## src/rtl/div_sched_if.sv

```systemverilog
// Request, divider and response signal bundle for div_sched.
// slave is the scheduler side; master is the EX/divider/writeback side.
interface div_sched_if #(
   parameter int unsigned TAG_W = 5
);
   logic             req_valid;
   logic             req_ready;
   logic [2:0]       req_op;
   logic [31:0]      req_a;
   logic [31:0]      req_b;
   logic [TAG_W-1:0] req_tag;

   logic             div_start;
   logic [31:0]      div_remainder;
   logic [31:0]      div_divisor;
   logic [2:0]       div_ctrl;
   logic [31:0]      div_out;
   logic             div_done;

   logic             rsp_valid;
   logic             rsp_ready;
   logic [31:0]      rsp_data;
   logic [TAG_W-1:0] rsp_tag;

   modport slave (
      input  req_valid, req_op, req_a, req_b, req_tag, div_out, div_done, rsp_ready,
      output req_ready, div_start, div_remainder, div_divisor, div_ctrl,
             rsp_valid, rsp_data, rsp_tag
   );

   modport master (
      output req_valid, req_op, req_a, req_b, req_tag, div_out, div_done, rsp_ready,
      input  req_ready, div_start, div_remainder, div_divisor, div_ctrl,
             rsp_valid, rsp_data, rsp_tag
   );
endinterface

```

## src/rtl/div_sched.sv

```systemverilog
// Issue/completion controller for the fixed-latency pipelined divider: reserves a result slot
// per op, pairs div_done results with tags in order and drains them to writeback.
module div_sched #(
   parameter int unsigned DEPTH = 8,
   parameter int unsigned TAG_W = 5
) (
   input  logic       clk,
   input  logic       rst,
   input  logic       flush,
   div_sched_if.slave bus,
   output logic       busy,
   output logic       err
);
   localparam int unsigned PtrW = (DEPTH > 1) ? $clog2(DEPTH) : 1;
   localparam int unsigned CntW = PtrW + 1;
   localparam logic [CntW-1:0] CountMax = CntW'(DEPTH);

   logic [TAG_W-1:0] tag_q [DEPTH];
   logic [31:0]      data_q [DEPTH];
   logic [DEPTH-1:0] killed_q;
   logic [DEPTH-1:0] filled_q;

   logic [PtrW-1:0] alloc_q, alloc_d;
   logic [PtrW-1:0] fill_q, fill_d;
   logic [PtrW-1:0] head_q, head_d;
   logic [CntW-1:0] count_q, count_d;

   logic        div_start_q;
   logic [31:0] div_rem_q;
   logic [31:0] div_dvs_q;
   logic [2:0]  div_ctrl_q;
   logic        err_q, err_d;

   logic req_ready;
   logic accept;
   logic head_filled;
   logic head_killed;
   logic rsp_valid;
   logic pop;
   logic done_ok;

   always_comb begin
      req_ready   = !rst && !flush && (count_q < CountMax);
      accept      = bus.req_valid && req_ready;
      head_filled = filled_q[head_q];
      head_killed = killed_q[head_q];
      rsp_valid   = !rst && !flush && head_filled && !head_killed;
      // Killed results leave silently; live ones need the writeback handshake.
      pop         = head_filled && (head_killed || (rsp_valid && bus.rsp_ready));
      // fill == alloc is ambiguous when every slot is reserved and none has completed yet.
      done_ok     = bus.div_done && !filled_q[fill_q] &&
                    ((fill_q != alloc_q) || (count_q == CountMax));

      alloc_d = accept  ? alloc_q + PtrW'(1) : alloc_q;
      fill_d  = done_ok ? fill_q + PtrW'(1)  : fill_q;
      head_d  = pop     ? head_q + PtrW'(1)  : head_q;
      count_d = count_q + CntW'(accept) - CntW'(pop);
      err_d   = err_q || (bus.div_done && !done_ok);
   end

   always_ff @(posedge clk) begin
      if (rst) begin
         alloc_q     <= '0;
         fill_q      <= '0;
         head_q      <= '0;
         count_q     <= '0;
         killed_q    <= '0;
         filled_q    <= '0;
         div_start_q <= 1'b0;
         div_rem_q   <= '0;
         div_dvs_q   <= '0;
         div_ctrl_q  <= '0;
         err_q       <= 1'b0;
         for (int i = 0; i < int'(DEPTH); i++) begin
            tag_q[i]  <= '0;
            data_q[i] <= '0;
         end
      end else begin
         alloc_q     <= alloc_d;
         fill_q      <= fill_d;
         head_q      <= head_d;
         count_q     <= count_d;
         err_q       <= err_d;
         div_start_q <= accept;

         // Unallocated slots may be marked too: an accept always clears the bit it reuses.
         if (flush) begin
            killed_q <= '1;
         end
         if (accept) begin
            div_rem_q          <= bus.req_a;
            div_dvs_q          <= bus.req_b;
            div_ctrl_q         <= bus.req_op;
            tag_q[alloc_q]     <= bus.req_tag;
            killed_q[alloc_q]  <= 1'b0;
            filled_q[alloc_q]  <= 1'b0;
         end
         if (done_ok) begin
            data_q[fill_q]   <= bus.div_out;
            filled_q[fill_q] <= 1'b1;
         end
         if (pop) begin
            filled_q[head_q] <= 1'b0;
         end
      end
   end

   assign bus.req_ready     = req_ready;
   assign bus.div_start     = div_start_q;
   assign bus.div_remainder = div_rem_q;
   assign bus.div_divisor   = div_dvs_q;
   assign bus.div_ctrl      = div_ctrl_q;
   assign bus.rsp_valid     = rsp_valid;
   assign bus.rsp_data      = data_q[head_q];
   assign bus.rsp_tag       = tag_q[head_q];
   assign busy              = (count_q != '0);
   assign err               = err_q;
endmodule

```

## src/flat_wrapper.sv

```systemverilog
// flat-port wrapper written by rule: the top's interface ports become plain ports
module div_sched_flat 
#(
   parameter int unsigned DEPTH = 8,
   parameter int unsigned TAG_W = 5
)
  (clk, rst, flush, busy, err, bus_req_valid, bus_req_op, bus_req_a, bus_req_b, bus_req_tag, bus_div_out, bus_div_done, bus_rsp_ready, bus_req_ready, bus_div_start, bus_div_remainder, bus_div_divisor, bus_div_ctrl, bus_rsp_valid, bus_rsp_data, bus_rsp_tag);
  div_sched_if #(.TAG_W(TAG_W)) bus_i ();
  input  logic clk;
  input  logic rst;
  input  logic flush;
  output logic busy;
  output logic err;
  input wire logic [$bits(bus_i.req_valid)-1:0] bus_req_valid;
  input wire logic [$bits(bus_i.req_op)-1:0] bus_req_op;
  input wire logic [$bits(bus_i.req_a)-1:0] bus_req_a;
  input wire logic [$bits(bus_i.req_b)-1:0] bus_req_b;
  input wire logic [$bits(bus_i.req_tag)-1:0] bus_req_tag;
  input wire logic [$bits(bus_i.div_out)-1:0] bus_div_out;
  input wire logic [$bits(bus_i.div_done)-1:0] bus_div_done;
  input wire logic [$bits(bus_i.rsp_ready)-1:0] bus_rsp_ready;
  output wire logic [$bits(bus_i.req_ready)-1:0] bus_req_ready;
  output wire logic [$bits(bus_i.div_start)-1:0] bus_div_start;
  output wire logic [$bits(bus_i.div_remainder)-1:0] bus_div_remainder;
  output wire logic [$bits(bus_i.div_divisor)-1:0] bus_div_divisor;
  output wire logic [$bits(bus_i.div_ctrl)-1:0] bus_div_ctrl;
  output wire logic [$bits(bus_i.rsp_valid)-1:0] bus_rsp_valid;
  output wire logic [$bits(bus_i.rsp_data)-1:0] bus_rsp_data;
  output wire logic [$bits(bus_i.rsp_tag)-1:0] bus_rsp_tag;
  assign bus_i.req_valid = bus_req_valid;
  assign bus_i.req_op = bus_req_op;
  assign bus_i.req_a = bus_req_a;
  assign bus_i.req_b = bus_req_b;
  assign bus_i.req_tag = bus_req_tag;
  assign bus_i.div_out = bus_div_out;
  assign bus_i.div_done = bus_div_done;
  assign bus_i.rsp_ready = bus_rsp_ready;
  assign bus_req_ready = bus_i.req_ready;
  assign bus_div_start = bus_i.div_start;
  assign bus_div_remainder = bus_i.div_remainder;
  assign bus_div_divisor = bus_i.div_divisor;
  assign bus_div_ctrl = bus_i.div_ctrl;
  assign bus_rsp_valid = bus_i.rsp_valid;
  assign bus_rsp_data = bus_i.rsp_data;
  assign bus_rsp_tag = bus_i.rsp_tag;
  div_sched #(.DEPTH(DEPTH), .TAG_W(TAG_W)) u_core (.clk(clk), .rst(rst), .flush(flush), .bus(bus_i), .busy(busy), .err(err));
endmodule
```

## config.mk

```make
export PLATFORM = asap7
export DESIGN_NAME = div_sched_flat
export DESIGN_NICKNAME = d
export VERILOG_FILES = /design/src/rtl/div_sched_if.sv /design/src/rtl/div_sched.sv /design/src/flat_wrapper.sv
export SDC_FILE = /design/constraint.sdc
export NUM_CORES = 1
export LEC_CHECK = 0
export BUFFER_PORTS_ARGS = -buffer_cell BUFx3_ASAP7_75t_R
export CAP_MARGIN = 10
export CORE_MARGIN = 1
export CORE_UTILIZATION = 64
export CORNER = BC
export DETAILED_ROUTE_END_ITERATION = 7
export HOLD_SLACK_MARGIN = 3.0
export PLACE_DENSITY = 0.87
export SLEW_MARGIN = 0
export SYNTH_ARGS = -nofsm -noshare
export SYNTH_HDL_FRONTEND = slang
export SYNTH_SLANG_ARGS = --single-unit
```

## constraint.sdc

```tcl
# times in ps, capacitances in fF
create_clock -name clk -period 827 [get_ports clk]
set_input_delay 41.35 -clock clk [delete_from_list [all_inputs] [get_ports clk]]
set_output_delay 41.35 -clock clk [all_outputs]
set_load 2 [all_outputs]
```

==> flow_results.org, run 1 <==
** Setup path
- For the worst setup path, the data arrival time is 460 ps.
- The startpoint identified for the worst register-to-register timing path is u_core.fill_q[0]$_SDFFE_PP0P_.
- The worst setup path is captured at an output pin.
- STA classifies the critical path startpoint as a register.
- Worst EP required :: slightly below 800 ps
- Start-to-end type of the worst setup path :: reg -> out
- Top fanout value on the critical path :: 38

** Pwr
- Cell leakage power :: 0.1973 uW
- Pwr per Cell Area :: 5494 nW/um^2
- VDD sags by at most around 1800 uV.

** Drt
- Dividing the detail-routed wire length by the instance count gives 2.332 um.
- The routed layout has a little under 20000 vias.
- Ratio of routed vias to standard cells :: 7.955
- The detailed router finished its first iteration with between 500 and 600 violations.
- M4 wire len :: between 800 and 900 um
- After detailed routing, the number of remaining DRC violations is 0.
- The count of nets left with antenna violations once routing finished came out at 0.
- Total Wirelength :: around 5600 um
- M2 routed wirelength after detailed routing :: around 1900 um
- First-pass detailed-route iteration total :: 4
- Summed over all nets, wire length on M3 after detailed routing comes to about 2800 um.

** Synth
- After synthesis, the mean cell area works out to between 0.1 and 0.15 um^2.
- The share of synthesized area in the top cell type comes to 0.4503.
- Most numerous cell types in the synthesized netlist :: 397 x DFFHQNx1_ASAP7_75t_R, 390 x INVx1_ASAP7_75t_R, 190 x OA211x2_ASAP7_75t_R
- The number of nets handed over by synthesis was 2109.
- Asr flop ratio synth :: 0
- For this run, the number of Yosys warnings is 1.
- Cell count after synthesis :: around 2000
- Most used standard cell by instance count after synthesis :: DFFHQNx1_ASAP7_75t_R
- Among all flip-flop cells after synthesis, the most frequent one is DFFHQNx1_ASAP7_75t_R.
- The biggest area contributor in the post-synthesis netlist is DFFHQNx1_ASAP7_75t_R.
- Proportion of synthesized chip area in sequential cells :: 0.4503
- Summed instance area of the synthesized netlist :: 257.1 um^2
- Netlist cell types :: 33
- The synthesized design contains approximately 400 register bits.
- Yosys attributes the largest share of cell area to DFFHQNx1_ASAP7_75t_R 45%, OA211x2_ASAP7_75t_R 8.6%, INVx1_ASAP7_75t_R 6.6%.

** Clock network
- Number of CTS-inserted buffers :: 45
- Number of setup buffers added after CTS :: 0
- Clock tree from TritonCTS :: done
- At the later pin of the worst-skew pair, clock insertion delay measures 76 ps.
- The H-tree was split into 2 levels.
- Bufs on Longest Clock Path :: 3
- Clock root buffer :: BUFx4_ASAP7_75t_R
- Num Clock Sinks :: between 300 and 400
- CTS clk-pin slew, worst paths :: ~12 ps
- In this run, post-CTS hold repair placed about 150 buffers.
- Post-cts gate resize count :: 0

** Timing
- Achievable frequency :: ~2.0 GHz
- Clock skew :: ~5.6 ps
- Setup TNS :: 0 ps
- Setup repair after global routing left no endpoint under its margin.
- The total count of max-transition violations in the final report is 0.
- For the finished layout, the period the worst path requires is ~500 ps.
- Final setup violation count :: 0
- Actual transition at the worst max-transition pin :: between 200 and 300 ps
- Hold timing on the final database bottoms out at a slack of approximately 7.4 ps.
- Final hold violation count :: 0
- Max-Slew Margin vs Limit :: 0.1391
- In the finished design, the share of the clock period the worst path needs comes to 0.6060.

** GRT
- Remaining Overflow, GRT :: 0
- GR Layer Usage M3 :: 0.2832
- Most Crowded Layer GR :: M2
- In the global route stage, M2 resource usage came out at 0.3077.
- First-pass GRT wire length :: roughly 8900 um
- In the global route stage, overall resource usage came out at 0.1382.
- For this run, global-route usage on M4 was measured as 0.05708.
- Maximum number of pins on one net before global-route repair :: 150
- The via count of the first global-routing pass came to 17830.

** Hold path
- Type of the tightest min-delay check :: in -> reg
- In this run the most critical hold path is launched from flush.

** Placed design
- Port buffering added 218 buffers.
- The placed instances occupy a cell area of 267.4 um^2.
- Summed over all nets, the half-perimeter wirelength after detailed placement is around 3300 um.
- Gpl congestion :: 0.5771

** Die
- Die H :: ~22 um
- The floorplan step defined a core boundary enclosing between 300 and 400 um^2.
- Initial core utilization :: 0.6528
- In this run the count of I/O pins placed on the die edge is between 200 and 250.
- Die W :: roughly 22 um
- Row generation in the floorplan step produced 73 rows.
- Die Area :: between 400 and 500 um^2

** Outcome
- The run finished with clean final reports.

** Job
- Number of max-cap violations :: 0

** Final layout
- With fillers left out, the area of the finished cells amounts to 288.8 um^2.
- At the end of the flow, the number of nets in the layout was approximately 2400.
- The area growth from synthesis to layout is 12.32%.
- Antenna diode instance count :: 0
- In the final layout, the share of cells above drive strength 1 is 0.3843.
==> layer usage <==
| metal | up-vias | share of wire |
|---|---|---|
| M1 | 7334 | - |
| M2 | 10300 | 0.34 |
| M3 | 1455 | 0.49 |
| M4 | 163 | 0.15 |
| M5 | 0 | 0.022 |
| M6 | 0 | 0 |
| M7 | - | 0 |
==> cell families after synthesis <==
| group | after synthesis | share of synthesized area |
|---|---|---|
| adders and majority gates | 1 | 0.0007940 |
| buffers and inverters | 560 | 0.1193 |
| and+or+nand+nor | 368 | 0.1274 |
| DFF | 397 | 0.4503 |
| xor gates and xnor gates | 8 | 0.004991 |
| AOI/OAI and AO/OA | 664 | 0.2972 |
==> power breakdown <==
part | switching [uW] | total (uW) | internal [uW]
Combinational | 111 | 237 | 126
Sequential | 19.7 | 782 | 762
Clock | 256 | 567 | 311
Total | 387 | 1590 | 1200
==> stage by stage <==
stage,instances,power [uW],util,worst slack [ps]
after global routing,2420,1619,0.7332,311.3
after detailed placement,2197,1022,0.6791,362.6
after global placement,2197,1019,0.6791,363.7
after CTS,2420,1582,0.7332,334.5
after floorplan,1998,964.4,-,522.9
final,2420,1587,0.7332,325.9
==> cells in the final DEF (no fill, tap or decap), types with 2 or more instances in the layout <==
| master | netlist | final |
|---|---|---|
| AND4x1_ASAP7_75t_R | 7 | 7 |
| OAI21x1_ASAP7_75t_R | 33 | 33 |
| INVx1_ASAP7_75t_R | 390 | 389 |
| XNOR2x2_ASAP7_75t_R | 5 | 5 |
| NOR3x1_ASAP7_75t_R | 2 | 2 |
| DFFHQNx3_ASAP7_75t_R | 0 | 2 |
| AO22x2_ASAP7_75t_R | 49 | 49 |
| AND2x2_ASAP7_75t_R | 22 | 22 |
| BUFx4f_ASAP7_75t_R | 0 | 11 |
| BUFx8_ASAP7_75t_R | 0 | 42 |
| OA21x2_ASAP7_75t_R | 76 | 76 |
| AND3x1_ASAP7_75t_R | 17 | 17 |
| NOR2x1_ASAP7_75t_R | 38 | 38 |
| BUFx4_ASAP7_75t_R | 0 | 5 |
| OR3x1_ASAP7_75t_R | 67 | 67 |
| AO22x1_ASAP7_75t_R | 81 | 81 |
| AO32x1_ASAP7_75t_R | 130 | 130 |
| AOI21x1_ASAP7_75t_R | 4 | 4 |
| OA211x2_ASAP7_75t_R | 190 | 190 |
| BUFx3_ASAP7_75t_R | 16 | 221 |
| OR2x2_ASAP7_75t_R | 72 | 72 |
| OR4x1_ASAP7_75t_R | 11 | 11 |
| AO21x1_ASAP7_75t_R | 95 | 95 |
| DFFHQNx1_ASAP7_75t_R | 397 | 395 |
| BUFx2_ASAP7_75t_R | 142 | 163 |
| NAND2x1_ASAP7_75t_R | 125 | 125 |
| AND3x2_ASAP7_75t_R | 3 | 3 |
| BUFx6f_ASAP7_75t_R | 11 | 2 |
| OR4x2_ASAP7_75t_R | 3 | 3 |
| AOI211x1_ASAP7_75t_R | 3 | 3 |
| XOR2x2_ASAP7_75t_R | 3 | 3 |
==> state kept, by name, indices dropped and copies added, names as in the netlist, named ones only <==
name,count
u_core.err,1
u_core.bus.div_ctrl,3
u_core.filled_q,8
u_core.data_q,256
u_core.bus.div_remainder,32
u_core.alloc_q,3
u_core.count_q,4
u_core.killed_q,8
u_core.tag_q,40
u_core.fill_q,3
u_core.bus.div_divisor,32
u_core.bus.div_start,1
u_core.head_q,3
==> final timing paths <==
path	depth (start not counted)	end	slack (ps)
max	4	bus_rsp_data[27]	326
min	4	u_core.killed_q[4]$_SDFF_PP0_	7
max reg2reg	7	u_core.data_q[6][1]$_SDFFCE_PN0P_	402
min reg2reg	1	u_core.killed_q[0]$_SDFF_PP0_	41
==> worst max-delay path, stage by stage, from the launching register on <==
cell and delay, ps:
DFFHQNx1_ASAP7_75t_R 127, INVx1_ASAP7_75t_R 145, OR3x1_ASAP7_75t_R 52, OA21x2_ASAP7_75t_R 14, BUFx3_ASAP7_75t_R 15
==> area by class of cell <==
cell class / instances / area [um^2]
Sequential cell: 397 / 115.8
Multi-Input combinational cell: 1041 / 110.6
Fill cell: 1798 / 105.0
Timing Repair Buffer: 368 / 30.20
Inverter: 390 / 17.07
Clock buffer: 77 / 10.69
Tap cell: 146 / 4.257
Clock inverter: 1 / 0.07290
Note: power is estimated with default switching activity, not from simulation.
==> run 2: changes to the inputs <==
CORE_UTILIZATION = 53   (was 64)
PLACE_DENSITY = 0.78   (was 0.87)
clock period = 420 ps   (was 827 ps; I/O delays follow)
==> run 2 against run 1 <==
Final cell count increased by 5.6%. Register-to-register slack got worse by 330 ps. Die area increased by 19%. Worst setup slack got worse by 310 ps. Worst hold slack got worse by 3.6 ps. Clock power increased by 96%. Combinational power increased by 110%. Largest cell class unchanged.
==> flow_results.org, run 2 (synthesis results as in run 1) <==
** Final layout
- The top cell types in the final layout, fill and taps aside, are 395 x DFFHQNx1_ASAP7_75t_R, 389 x INVx1_ASAP7_75t_R, 293 x BUFx2_ASAP7_75t_R.
- The register with the most flip-flops in the layout has about 260 of them.
- From synthesis to final layout, the design area changed by 16.60%.
- Number of nets in the final layout :: ~2500
- The library cell used most frequently in the layout, excluding fill and tap cells, is DFFHQNx1_ASAP7_75t_R.
- Counting the fill cells in the layout gives between 2000 and 2500.
- Share of final-layout standard cells stronger than drive strength 1 :: 0.4150
- The register with the most flip-flops in the final layout is u_core.data_q.
- The number of antenna diodes in the final layout is 0.
- For this run, the number of standard cells in the final layout without fillers is between 2000 and 3000.
- Biggest registers after layout :: u_core.data_q x256, u_core.tag_q x40
- At the end of the flow the core is filled with cells to 0.6237.
- Post-route standard cell area excluding fillers :: around 300 um^2

** GRT
- First-pass GRT wire length :: about 9300 um
- GRT Overall Usage :: 0.1203
- Number of global-route vias before repair :: approximately 18000
- Entering global routing, the biggest net connects between 100 and 150 pins.
- Summed over all layers, the global routing overflow is 0.

** Clock network
- CTS saw just under 400 sinks.
- The clock reaches the later pin of the worst-skew pair after between 60 and 70 ps.
- CTS clk-pin slew, worst paths :: 26 ps
- TritonCTS built the clock tree.
- Clock root buffer :: BUFx8_ASAP7_75t_R
- In this run, post-CTS repair resized a total of 0 instances.
- Clock tree synthesis inserted a total of 21 buffers.
- Once the clock tree was built, the setup fixing pass inserted 0 buffers.
- Bufs on Longest Clock Path :: 3
- CTS built an H-tree with a depth of 1.

** Die
- The initial utilization of the core area, before any placement, comes to 0.5349.
- Boundary Pins :: 219
- In this run the standard cell core region covers approximately 480 um^2.
- FP Rows :: 81
- Die W :: approximately 24 um
- The die covers 577.2 um^2.
- The die is ~24 um tall.

** Timing
- Final hold slack :: between 3 and 4 ps
- For this run, the top clock speed supported by timing is between 2 and 2.5 GHz.
- Actual transition at the worst max-transition pin :: about 250 ps
- Max-Slew Margin vs Limit :: 0.2154
- Of the available clock period, the critical path in the final layout requires 0.9637.
- Setup repair after global routing left no endpoint under its margin.
- Final hold violation count :: 0
- Clock skew :: between 6 and 7 ps
- Setup TNS :: 0 ps
- Final count of pins violating max slew :: 0
- Final setup violation count :: 0
- Period minus WS final :: about 400 ps

** Hold path
- The min-delay analysis places its worst path in the category in -> reg.

** Pwr
- VDD sags by at most 8641 uV.
- The analysis attributes to cell leakage a power of slightly above 0.2 uW.
- Dividing total power by cell area gives a power density of approximately 10000 nW/um^2.

** Job
- Number of max-cap violations :: 0

** Setup path
- Setup crit start kind :: register
- Data on the critical path arrives at its endpoint at about 380 ps.
- Worst EP required :: between 300 and 400 ps
- The critical path is of the reg -> out type.
- The worst setup path is captured at an output pin.
- Along the worst path, the maximum fanout reaches 100.

** Drt
- For this block, the via count after detailed routing is 19640.
- Ratio of routed vias to standard cells :: between 7 and 8
- First-pass detailed-route iteration total :: 4
- The count of nets left with antenna violations once routing finished came out at 0.
- After detailed routing, the average wire length per cell comes to between 2 and 2.5 um.
- In the routed design, unresolved DRC markers number 0.
- Summed over all layers, the routed wires come to between 5000 and 6000 um.
- Number of DRC markers in iteration 0 :: 646

** Placed design
- Including well taps, the total number of placed cells is about 2200.
- HPWL reported at the end of detailed placement :: ~3400 um
- After detailed placement, the total cell area comes to between 200 and 300 um^2.
- Quantity of I/O buffers inserted on ports :: between 200 and 250
- Gpl congestion :: about 0.56

** Outcome
- The flow ran to the end, and the final reports show no timing, DRC or antenna violations.
[run 2: path summary, 6_finish.rpt]
kind	start	endpoint	slack [ps]	cells past startpoint
setup / recovery	register	bus_rsp_data[27]	15	5
hold / removal	bus_div_out[13]	u_core.data_q[5][13]$_SDFFCE_PN0P_	4	5
setup reg to reg	u_core.fill_q[0]$_SDFFE_PP0P_	u_core.data_q[3][27]$_SDFFCE_PN0P_	69	9
hold reg to reg	u_core.killed_q[0]$_SDFF_PP0_	u_core.killed_q[0]$_SDFF_PP0_	41	1
[run 2: cell type report]
cell class              count  area [um^2]  share of cell area
clock buffers              34        9.113             0.03040
clock inverters             2       0.1458           0.0004864
inverters                 390        17.09             0.05700
multi-input cells        1041        110.6              0.3691
flip-flops and latches    397        115.8              0.3864
well taps                 162        4.724             0.01576
repair buffers            529        42.22              0.1409
[run 2: power by group]
part / total (uW) / switching [uW] / internal, uW / leakage, uW
clock: 1110 / 498 / 612 / 0.00910
combinational: 498 / 230 / 268 / 0.132
sequential: 1530 / 37.3 / 1500 / 0.0655
total: 3140 / 765 / 2380 / 0.207
[run 2: stage by stage]
stage                     power (uW)  setup WS, ps
after floorplan                 1899         115.9
after global placement          2011         86.89
after detailed placement        2015         81.53
after CTS                       3139         50.27
after global routing            3200         33.35
final                           3142         15.25
[run 2: repair_timing]
action,in CTS,in global routing
endpoints found under the setup margin,0,0
endpoints found under the hold margin,377,0
hold buffers,290,0
[run 2: layer usage]
| layer | track usage | share of wire | wire (um) | vias up |
|---|---|---|---|---|
| M7 | 0 | 0 | 0 | - |
| M6 | 0 | 0 | 0 | 0 |
| M5 | 0.01822 | 0.020 | 116 | 0 |
| M4 | 0.04097 | 0.13 | 794 | 136 |
| M3 | 0.2465 | 0.49 | 2921 | 1346 |
| M2 | 0.2804 | 0.35 | 2109 | 10570 |
| M1 | - | - | - | 7590 |
[run 2: worst max-delay path, stage by stage (launching register included)]
cell,delay [ps]
DFFHQNx3_ASAP7_75t_R,71
BUFx6f_ASAP7_75t_R,35
OA211x2_ASAP7_75t_R,76
OR3x1_ASAP7_75t_R,22
OA21x2_ASAP7_75t_R,14
BUFx3_ASAP7_75t_R,14
==> run 3: changes to the inputs <==
ABC_AREA = 1   (was default)
CORE_UTILIZATION = 64   (was 53)
PLACE_DENSITY = 0.87   (was 0.78)
clock period = 520 ps   (was 420 ps; I/O delays follow)
==> run 3 against run 2 <==
The run now ends with max-slew violations unresolved. Design area up 12%. Clock skew down 1.9 ps. Sequential power down 11%. Via count up 9.9%. First-iteration DRC count down 36%. Sequential share of layout area down 4.2 points. Critical path depth up 1. Worst setup slack better by 110 ps.
==> flow_results.org, run 3 <==
** Outcome
- Run status :: complete, but fails checks
- Failing checks :: max-slew violations

** Final layout
- In the final layout, the share of cells above drive strength 1 is 0.3629.
- Synth-to-Final Area Change :: 18.46%
- In the final design database the tool counted around 2700 nets.
- Biggest registers after layout :: u_core.data_q x256, u_core.tag_q x40
- Leading cell type in the layout, fill and taps excluded :: BUFx2_ASAP7_75t_R
- Largest register FFs :: between 200 and 300
- The number of antenna diodes in the final layout is 0.
- Counting flops per register, the top entry is u_core.data_q.
- Commonest cells after routing, fill and taps aside :: 436 x BUFx2_ASAP7_75t_R, 395 x DFFHQNx1_ASAP7_75t_R, 378 x AO21x1_ASAP7_75t_R
- Number of fill cells :: between 1500 and 2000
- Once layout is complete, the utilization of the core stands at 0.7690.

** Die
- In this run the core area contains between 70 and 80 standard-cell rows.
- Die H :: around 23 um
- The core region is between 400 and 500 um^2.
- The die is 23.05 um wide.
- The die covers ~530 um^2.
- For this configuration, the core starts out at a cell density of 0.6491.
- approximately 220 I/O pins were placed.

** Synth
- The netlist uses 34 different library cells.
- Ranking of synthesized cells by area :: DFFHQNx1_ASAP7_75t_R 41%, NAND3x1_ASAP7_75t_R 13%, AO21x1_ASAP7_75t_R 12%
- Synthesis produced a netlist with a net count of approximately 2200.
- Average instance area after synthesis :: around 0.14 um^2
- The cell area that synthesis handed to floorplanning was 283.5 um^2.
- In the post-synthesis netlist, the cell with the most instances is DFFHQNx1_ASAP7_75t_R.
- Synthesis handed over a netlist of around 2000 instances.
- After synthesis, the share of flip-flops with an asynchronous set or reset is 0.
- Post-synthesis sequential element count :: 397
- Flip-flop cell with the highest count after synthesis :: DFFHQNx1_ASAP7_75t_R
- Proportion of synthesized chip area in sequential cells :: 0.4084
- After synthesis, the most frequently instantiated cells are 397 x DFFHQNx1_ASAP7_75t_R, 378 x AO21x1_ASAP7_75t_R, 242 x OAI21x1_ASAP7_75t_R.
- The synthesized design spends more area on one cell type than any other, namely DFFHQNx1_ASAP7_75t_R.
- Of the post-synthesis cell area, the dominant cell type holds 0.4084.
- Count of warnings emitted by yosys :: 1

** Timing
- Post-route clock period utilization :: 0.7549
- The number of hold-slack violations in the final timing report came to 0.
- Setup TNS :: 0 ps
- Actual transition at the worst max-transition pin :: 324.4 ps
- Max-Slew Margin vs Limit :: -0.01368
- Final setup violation count :: 0
- Clock skew :: a little under 5 ps
- Period minus WS final :: 392.6 ps
- Setup repair after global routing left no endpoint under its margin.
- The total count of max-transition violations in the final report is 17.
- Achievable frequency :: approximately 2.5 GHz

** Pwr
- Cell leakage power :: 0.2145 uW
- Worst IR drop on VDD :: between 4000 and 5000 uV
- In this run the power density over the cells is roughly 10000 nW/um^2.
- The design draws 3317 uW.

** Clock network
- Clock tree synthesis inserted a total of 46 buffers.
- CTS clk-pin slew, worst paths :: about 11 ps
- Number of setup buffers added after CTS :: 0
- The tree is rooted in a BUFx4_ASAP7_75t_R.
- Worst-skew pair later-pin latency :: between 70 and 80 ps
- TritonCTS built the clock tree.
- Num Clock Sinks :: ~400
- Post-cts gate resize count :: 0
- Counting along the longest clock path gives a buffer depth of 3.
- # H-tree levels :: 2

** Drt
- First-pass detailed-route iteration total :: 6
- Number of antenna-violating nets in the routed design :: 0
- After detailed routing, the total wire length is a little under 7000 um.
- M2 routed wirelength after detailed routing :: roughly 2200 um
- Using the TritonRoute via totals, the vias-per-cell ratio works out to ~8.
- Number of DRC markers in iteration 0 :: about 420
- Total vias in the final route :: around 22000
- Post-route DRC violation count :: 0
- M4 wire len :: 917 um
- After detailed routing, the average wire length per cell comes to approximately 2.5 um.
- Total length of routed M3 wires :: around 3500 um

** GRT
- Maximum number of pins on one net before global-route repair :: 149
- Number of global-route vias before repair :: between 20000 and 25000
- GRT Overall Usage :: 0.1533
- The first global-routing pass estimated approximately 11000 um of wire.
- Remaining Overflow, GRT :: 0

** Setup path
- Setup crit start kind :: register
- Across all register-to-register paths, the minimum setup slack is 129 ps.
- Together, buffers and inverters on the worst path number 2.
- Critical Path, Cell by Cell :: BUFx6f > AO21x1 > AO21x1 > AO21x1 > NAND2x1 > BUFx3
- Top fanout value on the critical path :: 148
- The largest single stage delay on the critical path is around 52 ps.
- Among all stages on the critical path, the largest delay is contributed by DFFHQNx3_ASAP7_75t_R.
- At the worst endpoint, the required time is approximately 490 ps.
- Endpoint kind of the worst setup timing path :: output pin
- Endpoint arrival time on the critical path :: 367 ps
- In this design, the largest share of critical-path delay is due to compound AO/OA/AOI/OAI gates.
- Start-to-end type of the worst setup path :: reg -> out
- Among the stages of the critical path, the cell type that occurs most often is AO21x1_ASAP7_75t_R.

** Hold path
- In this run the worst hold path is classified as in -> reg.

** Placed design
- Quantity of I/O buffers inserted on ports :: between 200 and 250
- Gpl congestion :: roughly 0.58
- Summed over all nets, the half-perimeter wirelength after detailed placement is roughly 3700 um.

** Job
- Across the run, the number of max-cap violations was 0.
==> run 3: cell count changes in the layout (fill, tap and decap cells not counted), moves of 46 or more <==
cell	change
AO21x1_ASAP7_75t_R	+283
NAND3x1_ASAP7_75t_R	+225
OAI21x1_ASAP7_75t_R	+209
INVx1_ASAP7_75t_R	-206
OA211x2_ASAP7_75t_R	-188
BUFx2_ASAP7_75t_R	+143
AO32x1_ASAP7_75t_R	-125
OA21x2_ASAP7_75t_R	+78
OR2x2_ASAP7_75t_R	-68
OR3x1_ASAP7_75t_R	-65
NAND2x1_ASAP7_75t_R	-60
AO22x2_ASAP7_75t_R	-49
AO22x1_ASAP7_75t_R	-46
==> run 3: layout make-up <==
| type | instances | area, um^2 | area share |
|---|---|---|---|
| multi-input combinational | 1259 | 142.7 | 0.4249 |
| timing repair buffer | 664 | 52.97 | 0.1577 |
| tap | 154 | 4.491 | 0.01337 |
| clock inverter | 2 | 0.1458 | 0.0004342 |
| clock buffer | 81 | 11.26 | 0.03352 |
| sequential | 397 | 115.8 | 0.3449 |
| inverter | 190 | 8.456 | 0.02518 |
==> run 3: where the power goes <==
group          internal [uW]  switching (uW)  leakage (uW)  total, uW
sequential              1290            63.6        0.0654       1360
clock                    524             416       0.00934        941
combinational            461             559         0.140       1020
total                   2280            1040         0.214       3320
==> run 3: worst register-to-register path, stage delays in order (launching register included) <==
cell and delay [ps]:
DFFHQNx1_ASAP7_75t_R 90, INVx2_ASAP7_75t_R 40, OAI21x1_ASAP7_75t_R 13, NOR2x1_ASAP7_75t_R 12, OAI21x1_ASAP7_75t_R 46, BUFx3_ASAP7_75t_R 39
NOR3x2_ASAP7_75t_R 14, BUFx3_ASAP7_75t_R 45, NAND3x1_ASAP7_75t_R 72, OAI21x1_ASAP7_75t_R 12
==> run 3: path summary, 6_finish.rpt <==
kind              cells after the start                          startpoint                                 end
setup / recovery                      6                            register                    bus_rsp_data[21]
hold / removal                        5                     bus_div_out[24]  u_core.data_q[1][24]$_SDFFCE_PN0P_
hold reg to reg                       1  u_core.data_q[7][30]$_SDFFCE_PN0P_  u_core.data_q[7][30]$_SDFFCE_PN0P_
setup reg to reg                      9       u_core.fill_q[2]$_SDFFE_PP0P_  u_core.data_q[4][22]$_SDFFCE_PN0P_
==> run 3: what timing repair did <==
action                                  in CTS  in global routing
endpoints found under the setup margin       0                  0
endpoints found under the hold margin      381                 15
hold buffers                               408                  7
==> run 3: logic make-up after synthesis <==
| logic type | after synthesis | share of synthesized area |
|---|---|---|
| buffers and inverters | 396 | 0.08826 |
| and+or+nand+nor | 373 | 0.1787 |
| xor gates and xnor gates | 6 | 0.003395 |
| AOI/OAI and AO/OA | 879 | 0.3206 |
| adders and majority gates | 1 | 0.0007201 |
| DFF | 397 | 0.4084 |
==> run 3: per-layer routing <==
metal,up-vias,GRT usage,part of all wire
M2,11710,0.3352,0.33
M5,4,0.02905,0.025
M3,1654,0.3243,0.51
M4,200,0.05615,0.13
M6,2,0.0002329,0
M7,-,0.001055,0.00073
M1,8014,-,-
==> run 3: per-stage QoR <==
| stage | cell area, um^2 | cells | hold WS [ps] | worst slack (ps) |
|---|---|---|---|---|
| 2_1_floorplan | 283.5 | 2052 | 30.38 | 235.2 |
| 3_3_place_gp | 293.5 | 2247 | 34.24 | 158.3 |
| 3_5_place_dp | 293.8 | 2248 | 34.46 | 153.5 |
| 4_1_cts | 335.0 | 2739 | 3.062 | 144.1 |
| 5_1_grt | 335.8 | 2747 | 3.120 | 121.0 |
| 6_report | 335.8 | 2747 | 7.355 | 127.4 |
